==> src/rtl/move_pkg.sv <==
// Shared direction codes, FSM state encoding and key-vector helpers for move_cmd_gen.
// Pure declarations, no timing.
// Key vector bit order everywhere: [0]=up, [1]=down, [2]=left, [3]=right.
package move_pkg;

    // Same codes as the shortest-path dir output so player can share decode logic.
    localparam logic [2:0] DIR_NONE  = 3'd0;
    localparam logic [2:0] DIR_UP    = 3'd1;
    localparam logic [2:0] DIR_DOWN  = 3'd2;
    localparam logic [2:0] DIR_LEFT  = 3'd3;
    localparam logic [2:0] DIR_RIGHT = 3'd4;

    localparam int KEY_UP    = 0;
    localparam int KEY_DOWN  = 1;
    localparam int KEY_LEFT  = 2;
    localparam int KEY_RIGHT = 3;

    typedef enum logic [1:0] {
        ST_IDLE   = 2'd0,
        ST_DELAY  = 2'd1,
        ST_REPEAT = 2'd2
    } move_state_t;

    // Highest-priority set key (up > down > left > right), DIR_NONE if none.
    function automatic logic [2:0] prio_dir(input logic [3:0] keys);
        logic [2:0] dir;
        dir = DIR_NONE;
        if (keys[KEY_UP])          dir = DIR_UP;
        else if (keys[KEY_DOWN])   dir = DIR_DOWN;
        else if (keys[KEY_LEFT])   dir = DIR_LEFT;
        else if (keys[KEY_RIGHT])  dir = DIR_RIGHT;
        return dir;
    endfunction

    // Level of the key that corresponds to a direction code.
    function automatic logic key_of_dir(input logic [3:0] keys, input logic [2:0] dir);
        logic lvl;
        case (dir)
            DIR_UP:    lvl = keys[KEY_UP];
            DIR_DOWN:  lvl = keys[KEY_DOWN];
            DIR_LEFT:  lvl = keys[KEY_LEFT];
            DIR_RIGHT: lvl = keys[KEY_RIGHT];
            default:   lvl = 1'b0;
        endcase
        return lvl;
    endfunction

endpackage

==> src/rtl/move_fifo.sv <==
// Synchronous FIFO for step commands with flush and a registered drop pulse.
// Latency: a push is visible at the head the cycle after the write edge.
// Backpressure: push while full is dropped unless a pop happens in the same cycle.
// Ports: i_clk, i_rst (sync active-low), i_flush, i_push/i_push_dat, i_pop,
//        o_head_dat, o_full, o_empty, o_level, o_overflow (1-clk drop pulse).
module move_fifo #(
    parameter int WIDTH = 3,
    parameter int DEPTH = 4
) (
    input  logic                     i_clk,
    input  logic                     i_rst,
    input  logic                     i_flush,
    input  logic                     i_push,
    input  logic [WIDTH-1:0]         i_push_dat,
    input  logic                     i_pop,
    output logic [WIDTH-1:0]         o_head_dat,
    output logic                     o_full,
    output logic                     o_empty,
    output logic [$clog2(DEPTH):0]   o_level,
    output logic                     o_overflow
);

    localparam int AW = $clog2(DEPTH);
    localparam int LW = AW + 1;

    logic [WIDTH-1:0] r_mem [DEPTH];
    logic [AW-1:0]    r_wr_ptr;
    logic [AW-1:0]    r_rd_ptr;
    logic [LW-1:0]    r_level;
    logic             r_overflow;

    logic w_pop_ok;
    logic w_push_ok;
    logic w_drop;

    assign o_full   = (r_level == LW'(DEPTH));
    assign o_empty  = (r_level == '0);
    assign w_pop_ok = i_pop && !o_empty;
    // A pop in the same cycle frees the slot, so a full FIFO can still accept.
    assign w_push_ok = i_push && (!o_full || w_pop_ok);
    assign w_drop    = i_push && o_full && !w_pop_ok;

    always_ff @(posedge i_clk) begin
        if (!i_rst || i_flush) begin
            r_wr_ptr   <= '0;
            r_rd_ptr   <= '0;
            r_level    <= '0;
            r_overflow <= 1'b0;
        end else begin
            if (w_push_ok) r_wr_ptr <= r_wr_ptr + AW'(1);
            if (w_pop_ok)  r_rd_ptr <= r_rd_ptr + AW'(1);
            case ({w_push_ok, w_pop_ok})
                2'b10:   r_level <= r_level + LW'(1);
                2'b01:   r_level <= r_level - LW'(1);
                default: r_level <= r_level;
            endcase
            r_overflow <= w_drop;
        end
    end

    // Storage needs no reset: entries are only read when counted in r_level.
    always_ff @(posedge i_clk) begin
        if (i_rst && !i_flush && w_push_ok) begin
            r_mem[r_wr_ptr] <= i_push_dat;
        end
    end

    assign o_head_dat = r_mem[r_rd_ptr];
    assign o_level    = r_level;
    assign o_overflow = r_overflow;

endmodule

==> src/rtl/move_cmd_gen.sv <==
// Turns held direction levels into step commands (press + optional auto-repeat) queued for player.
// Latency: input rise to o_move_valid is 2 clk (one input register, one FIFO write).
// Backpressure: steps wait in the FIFO on !i_move_ready; a step arriving at a full FIFO is dropped with o_overflow.
// Build option: MOVE_AUTO_REPEAT_EN enables the DELAY/REPEAT auto-repeat FSM; undefined = one step per press.
// Ports: i_clk, i_rst (sync active-low), i_tick (rate strobe), i_up_in/i_down_in/i_left_in/i_right_in (levels),
//        i_player_alive (0 flushes and mutes), i_move_ready; o_move_valid, o_move_dir, o_fifo_level, o_overflow.
module move_cmd_gen
    import move_pkg::*;
#(
    parameter int REPEAT_DELAY  = 16,
    parameter int REPEAT_PERIOD = 4,
    parameter int FIFO_DEPTH    = 4,
    parameter int CNT_W         = 8
) (
    input  logic                          i_clk,
    input  logic                          i_rst,
    input  logic                          i_tick,
    input  logic                          i_up_in,
    input  logic                          i_down_in,
    input  logic                          i_left_in,
    input  logic                          i_right_in,
    input  logic                          i_player_alive,
    input  logic                          i_move_ready,
    output logic                          o_move_valid,
    output logic [2:0]                    o_move_dir,
    output logic [$clog2(FIFO_DEPTH):0]   o_fifo_level,
    output logic                          o_overflow
);

    logic [3:0] w_keys;
    logic [3:0] r_key_q;
    logic [3:0] r_key_qq;
    logic       r_armed;

    logic [3:0] w_rise;
    logic [2:0] w_rise_dir;
    logic       w_push;
    logic [2:0] w_push_dir;

    logic [2:0] w_head_dat;
    logic       w_empty;
    logic       w_pop;
    logic       w_unused_full;

    assign w_keys = {i_right_in, i_left_in, i_down_in, i_up_in};

    // r_armed drops while the player is dead and only re-arms once every key
    // reads released, so a key held across a death cannot fire on revival.
    always_ff @(posedge i_clk) begin
        if (!i_rst) begin
            r_key_q  <= '0;
            r_key_qq <= '0;
            r_armed  <= 1'b1;
        end else begin
            r_key_q  <= w_keys;
            r_key_qq <= r_key_q;
            if (!i_player_alive)     r_armed <= 1'b0;
            else if (r_key_q == '0)  r_armed <= 1'b1;
        end
    end

    assign w_rise     = r_key_q & ~r_key_qq & {4{r_armed && i_player_alive}};
    assign w_rise_dir = prio_dir(w_rise);

`ifdef MOVE_AUTO_REPEAT_EN
    localparam logic [CNT_W-1:0] DELAY_LAST  = CNT_W'(REPEAT_DELAY - 1);
    localparam logic [CNT_W-1:0] PERIOD_LAST = CNT_W'(REPEAT_PERIOD - 1);

    move_state_t      r_state;
    move_state_t      w_state_nxt;
    logic [CNT_W-1:0] r_cnt;
    logic [CNT_W-1:0] w_cnt_nxt;
    logic [2:0]       r_act_dir;
    logic [2:0]       w_act_nxt;
    logic [2:0]       w_held_dir;
    logic             w_act_held;
    logic             w_cnt_last;

    assign w_held_dir = prio_dir(r_key_q);
    assign w_act_held = key_of_dir(r_key_q, r_act_dir);
    assign w_cnt_last = (r_state == ST_DELAY) ? (r_cnt == DELAY_LAST) : (r_cnt == PERIOD_LAST);

    always_ff @(posedge i_clk) begin
        if (!i_rst) begin
            r_state   <= ST_IDLE;
            r_cnt     <= '0;
            r_act_dir <= DIR_NONE;
        end else begin
            r_state   <= w_state_nxt;
            r_cnt     <= w_cnt_nxt;
            r_act_dir <= w_act_nxt;
        end
    end

    always_comb begin
        w_state_nxt = r_state;
        w_cnt_nxt   = r_cnt;
        w_act_nxt   = r_act_dir;
        w_push      = 1'b0;
        w_push_dir  = r_act_dir;

        if (!i_player_alive) begin
            w_state_nxt = ST_IDLE;
            w_cnt_nxt   = '0;
            w_act_nxt   = DIR_NONE;
        end else begin
            case (r_state)
                ST_IDLE: begin
                    if (|w_rise) begin
                        w_push      = 1'b1;
                        w_push_dir  = w_rise_dir;
                        w_act_nxt   = w_rise_dir;
                        w_cnt_nxt   = '0;
                        w_state_nxt = ST_DELAY;
                    end
                end
                ST_DELAY, ST_REPEAT: begin
                    if (|w_rise) begin
                        // Newest press takes over the repeat.
                        w_push      = 1'b1;
                        w_push_dir  = w_rise_dir;
                        w_act_nxt   = w_rise_dir;
                        w_cnt_nxt   = '0;
                        w_state_nxt = ST_DELAY;
                    end else if (!w_act_held) begin
                        // Fall back to a still-held key silently; it restarts the full delay.
                        w_cnt_nxt = '0;
                        if (|r_key_q) begin
                            w_act_nxt   = w_held_dir;
                            w_state_nxt = ST_DELAY;
                        end else begin
                            w_act_nxt   = DIR_NONE;
                            w_state_nxt = ST_IDLE;
                        end
                    end else if (i_tick) begin
                        if (w_cnt_last) begin
                            w_push      = 1'b1;
                            w_cnt_nxt   = '0;
                            w_state_nxt = ST_REPEAT;
                        end else begin
                            w_cnt_nxt = r_cnt + CNT_W'(1);
                        end
                    end
                end
                default: begin
                    w_state_nxt = ST_IDLE;
                    w_cnt_nxt   = '0;
                    w_act_nxt   = DIR_NONE;
                end
            endcase
        end
    end
`else
    logic w_unused_cfg;

    // One step per accepted press; timing configuration and tick have no role here.
    assign w_push       = |w_rise;
    assign w_push_dir   = w_rise_dir;
    assign w_unused_cfg = i_tick ^ (REPEAT_DELAY != REPEAT_PERIOD) ^ (CNT_W > 1);
`endif

    assign w_pop = !w_empty && i_move_ready;

    move_fifo #(
        .WIDTH (3),
        .DEPTH (FIFO_DEPTH)
    ) u_fifo (
        .i_clk      (i_clk),
        .i_rst      (i_rst),
        .i_flush    (!i_player_alive),
        .i_push     (w_push),
        .i_push_dat (w_push_dir),
        .i_pop      (w_pop),
        .o_head_dat (w_head_dat),
        .o_full     (w_unused_full),
        .o_empty    (w_empty),
        .o_level    (o_fifo_level),
        .o_overflow (o_overflow)
    );

    assign o_move_valid = !w_empty;
    assign o_move_dir   = w_empty ? DIR_NONE : w_head_dat;

endmodule

==> config.mk <==
export PLATFORM = asap7
export DESIGN_NAME = move_cmd_gen
export DESIGN_NICKNAME = d
export VERILOG_FILES = /design/src/rtl/move_pkg.sv /design/src/rtl/move_fifo.sv /design/src/rtl/move_cmd_gen.sv
export SDC_FILE = /design/constraint.sdc
export NUM_CORES = 1
export LEC_CHECK = 0
export ABC_CLOCK_PERIOD_IN_PS = 366
export BUFFER_PORTS_ARGS = -buffer_cell BUFx2_ASAP7_75t_R
export CAP_MARGIN = 10
export CORE_ASPECT_RATIO = 2
export CORE_MARGIN = 3
export CORE_UTILIZATION = 58
export CORNER = TC
export DETAILED_ROUTE_END_ITERATION = 8
export PLACE_DENSITY = 0.83
export SYNTH_ARGS = -nofsm -noshare
export SYNTH_HDL_FRONTEND = slang
export SYNTH_HIERARCHICAL = 1
export SYNTH_MINIMUM_KEEP_SIZE = 0
export SYNTH_SLANG_ARGS = --single-unit
==> constraint.sdc <==
# times in ps, capacitances in fF
create_clock -name i_clk -period 366 [get_ports i_clk]
set_input_delay 0 -clock i_clk [delete_from_list [all_inputs] [get_ports i_clk]]
set_output_delay 0 -clock i_clk [all_outputs]
set_load 0.5 [all_outputs]
==> impl_metrics.csv <==
group,metric,value,unit
place,place_area,24.39,um^2
clock_network,cts_inserted_buffers,5,
synth,yosysWarnings,33,
sta,setup-tns-final,0,ps
routing,drtAntennaViolNets,0,
synth,synth_compound_area_share,20.00,%
grt,gr-usage-all-layers,3.358,%
layout,post_route_cells_drive_above_1_share,41.15,%
layout,total_area_of_multi_input_combinational_cells,10.98,um^2
sta,finalHoldViolations,0,
synth,postSynthRegisterBits,31,
pwr,ir_drop,2.710,mV
clock_network,htree_num_levels,2,
job,cap_viol_max_count,0,
critical_path,worst_ep_required_time,413,ps
clock_network,path_clk_slew,29,ps
sta,period_minus_slack,294.7,ps
routing,drc,0,
grt,grt_start_max_net_pins,13,
layout,areaGrowthSynthToFinish,19.08,%
sta,max_slew_margin,67.01,%
critical_path,critPathCaptureType,"flop",
synth,postSynthAreaPerCell,0.1259,um^2
layout,nNetsFinal,217,
synth,area_share_of_fa_ha_maj_cells_after_synthesis,0,%
grt,wire_length_of_the_first_global_routing_pass,664,um
clock_network,cts.path.max_buffers,2,
routing,final_routed_wirelength,401,um
routing,m4_wirelength,32,um
clock_network,clkLatencyLatePin,51,ps
routing,m3_length,240,um
synth,netlist_top_cells_area,"DFFHQNx1_ASAP7_75t_R (41%), AND2x2_ASAP7_75t_R (7.1%), AND4x1_ASAP7_75t_R (6.0%)",
floorplan,dieArea,152.9,um^2
synth,yosys.area.top_type_share,40.79,%
synth,net_count_after_synthesis,185,
synth,synth_comb_area_leader,"simple AND/OR/NAND/NOR gates",
sta,setup-violations-final,0,
layout,diodes,0,
floorplan,floorplan.die.height,14.74,um
routing,drtPass1Iterations,3,
synth,netlist-cell-type-count,32,
critical_path,cp-start-kind,"flop",
routing,m2_length,112,um
critical_path,path_max_fanout,6,
synth,synth_largest_area_cell,"DFFHQNx1_ASAP7_75t_R",
floorplan,row_count,31,
layout,seqCellArea,9.040,um^2
routing,routed_via_density,5.506,
run_status,outcome,"completed",
grt,gr-total-overflow,0,
pwr,static-leakage-power,0.02407,uW
synth,synth_cells,176,
hold_path,hp-class,"in2reg",
clock_network,cts_tree,"done",
synth,synth_seq_area_share,40.79,%
critical_path,r2r_setup_slack,71,ps
layout,finish.instance_area,26.39,um^2
clock_network,cts.repair.resized,0,
synth,post_synth_instance_area,22.16,um^2
synth,synth_xor_area_share,2.237,%
sta,min_period_over_period,80.52,%
sta,tightestPinTransition,105.6,ps
floorplan,core_area,36.16,um^2
clock_network,clockRootBuffer,"BUFx2_ASAP7_75t_R",
routing,detailedRoute.firstIterationViolations,41,
critical_path,crit_path_class,"reg2reg",
critical_path,critical_path_arrival,342,ps
floorplan,fp.dieW,10.37,um
sta,unrepaired_setup_endpoints_after_global_routing,"no",
pwr,power_per_cell_area,7485,nW/um^2
floorplan,start_util,61.29,%
sta,slew_violations,0,
place,hpwlAfterDp,315.3,um
routing,maxUsedRoutingLayer,"M5",
layout,fillers,199,
floorplan,number_of_i_o_pins,17,
clock_network,clock_sink_count,31,
synth,post_synth_and_or_nand_nor_area_fraction,27.30,%
routing,routed_wire_length_per_instance,1.480,um
place,gpl.final_weighted_congestion,0.5217,
sta,timing.fmax,3.393,GHz
place,io_buffers,15,
sta,worst_clock_skew,5.376,ps
grt,grt_pass1_vias,1568,
routing,dr_total_vias,1492,
[power breakdown]
part | leakage [uW] | internal [uW] | switching [uW]
Combinational | 0.0164 | 12.7 | 11.0
Clock | 0.000861 | 31.3 | 34.3
Sequential | 0.00686 | 105 | 2.93
Total | 0.0241 | 149 | 48.2
[per-layer routing]
metal / track usage (%) / up-vias
M1: - / 650
M2: 4.318 / 775
M3: 8.540 / 48
M4: 1.916 / 19
M5: 1.346 / 0
M6: 0 / 0
M7: 0 / -
[Yosys cell counts]
master                 n
DFFHQNx1_ASAP7_75t_R  31
AO22x1_ASAP7_75t_R     2
OR4x2_ASAP7_75t_R      1
AND2x2_ASAP7_75t_R    18
AND2x4_ASAP7_75t_R     1
OR3x2_ASAP7_75t_R      1
AND4x1_ASAP7_75t_R    13
NOR2x1_ASAP7_75t_R     4
OA211x2_ASAP7_75t_R    8
AO21x2_ASAP7_75t_R     2
OR4x1_ASAP7_75t_R      1
BUFx2_ASAP7_75t_R      4
OA21x2_ASAP7_75t_R     6
AOI211x1_ASAP7_75t_R   1
BUFx6f_ASAP7_75t_R     2
AO21x1_ASAP7_75t_R    12
NAND3x1_ASAP7_75t_R    2
XNOR2x2_ASAP7_75t_R    2
OR2x2_ASAP7_75t_R      1
AOI22x1_ASAP7_75t_R    1
AO211x2_ASAP7_75t_R    1
INVx1_ASAP7_75t_R     29
INVx2_ASAP7_75t_R      2
AND4x2_ASAP7_75t_R     1
NAND2x1_ASAP7_75t_R    7
XOR2x1_ASAP7_75t_R     1
NOR2x2_ASAP7_75t_R     1
AOI21x1_ASAP7_75t_R    5
OAI21x1_ASAP7_75t_R    2
BUFx3_ASAP7_75t_R      2
OR3x1_ASAP7_75t_R      7
AND3x1_ASAP7_75t_R     5
[worst max-delay path: stages, from the launching register on]
cell                  delay (ps)
DFFHQNx1_ASAP7_75t_R          73
AND3x1_ASAP7_75t_R            32
INVx1_ASAP7_75t_R             22
AND2x2_ASAP7_75t_R            34
NOR2x2_ASAP7_75t_R            17
AO211x2_ASAP7_75t_R           33
OR4x1_ASAP7_75t_R             49
AO21x2_ASAP7_75t_R            29
[final cells by class]
| cell class | instances | area share, % |
|---|---|---|
| multi-input cells | 106 | 41.60 |
| clock inverters | 1 | 0.2762 |
| flip-flops and latches | 31 | 34.25 |
| inverters | 31 | 5.249 |
| repair buffers | 33 | 9.171 |
| clock buffers | 7 | 2.597 |
| well taps | 62 | 6.851 |
[stage by stage]
| stage | power, uW | instances | hold WS [ps] | setup WS [ps] | util, % |
|---|---|---|---|---|---|
| after detailed placement | 133.0 | 246 | 22.92 | 75.48 | 67.46 |
| after CTS | 197.6 | 271 | 7.738 | 72.07 | 72.98 |
| after global placement | 132.1 | 246 | 22.73 | 79.03 | 67.46 |
| final | 197.5 | 271 | 9.028 | 71.28 | 72.98 |
| after global routing | 202.5 | 271 | 8.643 | 60.24 | 72.98 |
| after floorplan | 129.9 | 176 | 0.02655 | 81.43 | - |
[sequential cells by signal, summed over array words and instances, names as in the netlist, named ones only]
name	flops
u_fifo/r_mem	12
r_key_q	4
r_key_qq	4
u_fifo/o_level	3
u_fifo/r_rd_ptr	2
u_fifo/r_wr_ptr	2
r_armed	1
u_fifo/o_overflow	1
[cells in the final DEF (no fill, tap or decap), types with 2 or more instances in the layout]
cell                  count
AOI21x1_ASAP7_75t_R       5
INVx2_ASAP7_75t_R         2
BUFx2_ASAP7_75t_R        37
OA211x2_ASAP7_75t_R       8
NAND2x1_ASAP7_75t_R       7
OR3x1_ASAP7_75t_R         7
NAND3x1_ASAP7_75t_R       2
NOR2x1_ASAP7_75t_R        4
AND4x1_ASAP7_75t_R       13
DFFHQNx1_ASAP7_75t_R     31
AND2x2_ASAP7_75t_R       18
OAI21x1_ASAP7_75t_R       2
XNOR2x2_ASAP7_75t_R       2
AO22x1_ASAP7_75t_R        2
AND3x1_ASAP7_75t_R        5
OA21x2_ASAP7_75t_R        6
AO21x1_ASAP7_75t_R       12
AO21x2_ASAP7_75t_R        2
INVx1_ASAP7_75t_R        29
[cell families after synthesis]
| group | after synthesis |
|---|---|
| XOR/XNOR | 3 |
| AO/OA/AOI/OAI | 40 |
| flip-flops | 31 |
| AND/OR/NAND/NOR | 63 |
| buffers and inverters | 39 |
[final timing paths]
check,from,end,depth (start not counted)
worst max register to register,u_fifo/o_level[0],u_fifo/r_mem[1][0],7
worst min register to register,u_fifo/r_mem[0][1],u_fifo/r_mem[0][1],1
worst min-delay path,i_move_ready,u_fifo/o_overflow,4
worst max-delay path,u_fifo/o_level[0],u_fifo/r_mem[1][0],7
[timing repair]
action / CTS / global route
hold buffers: 17 / 0
hold endpoints to repair: 10 / 0
setup buffers: 0 / 0
(Power assumes the default switching activity.)
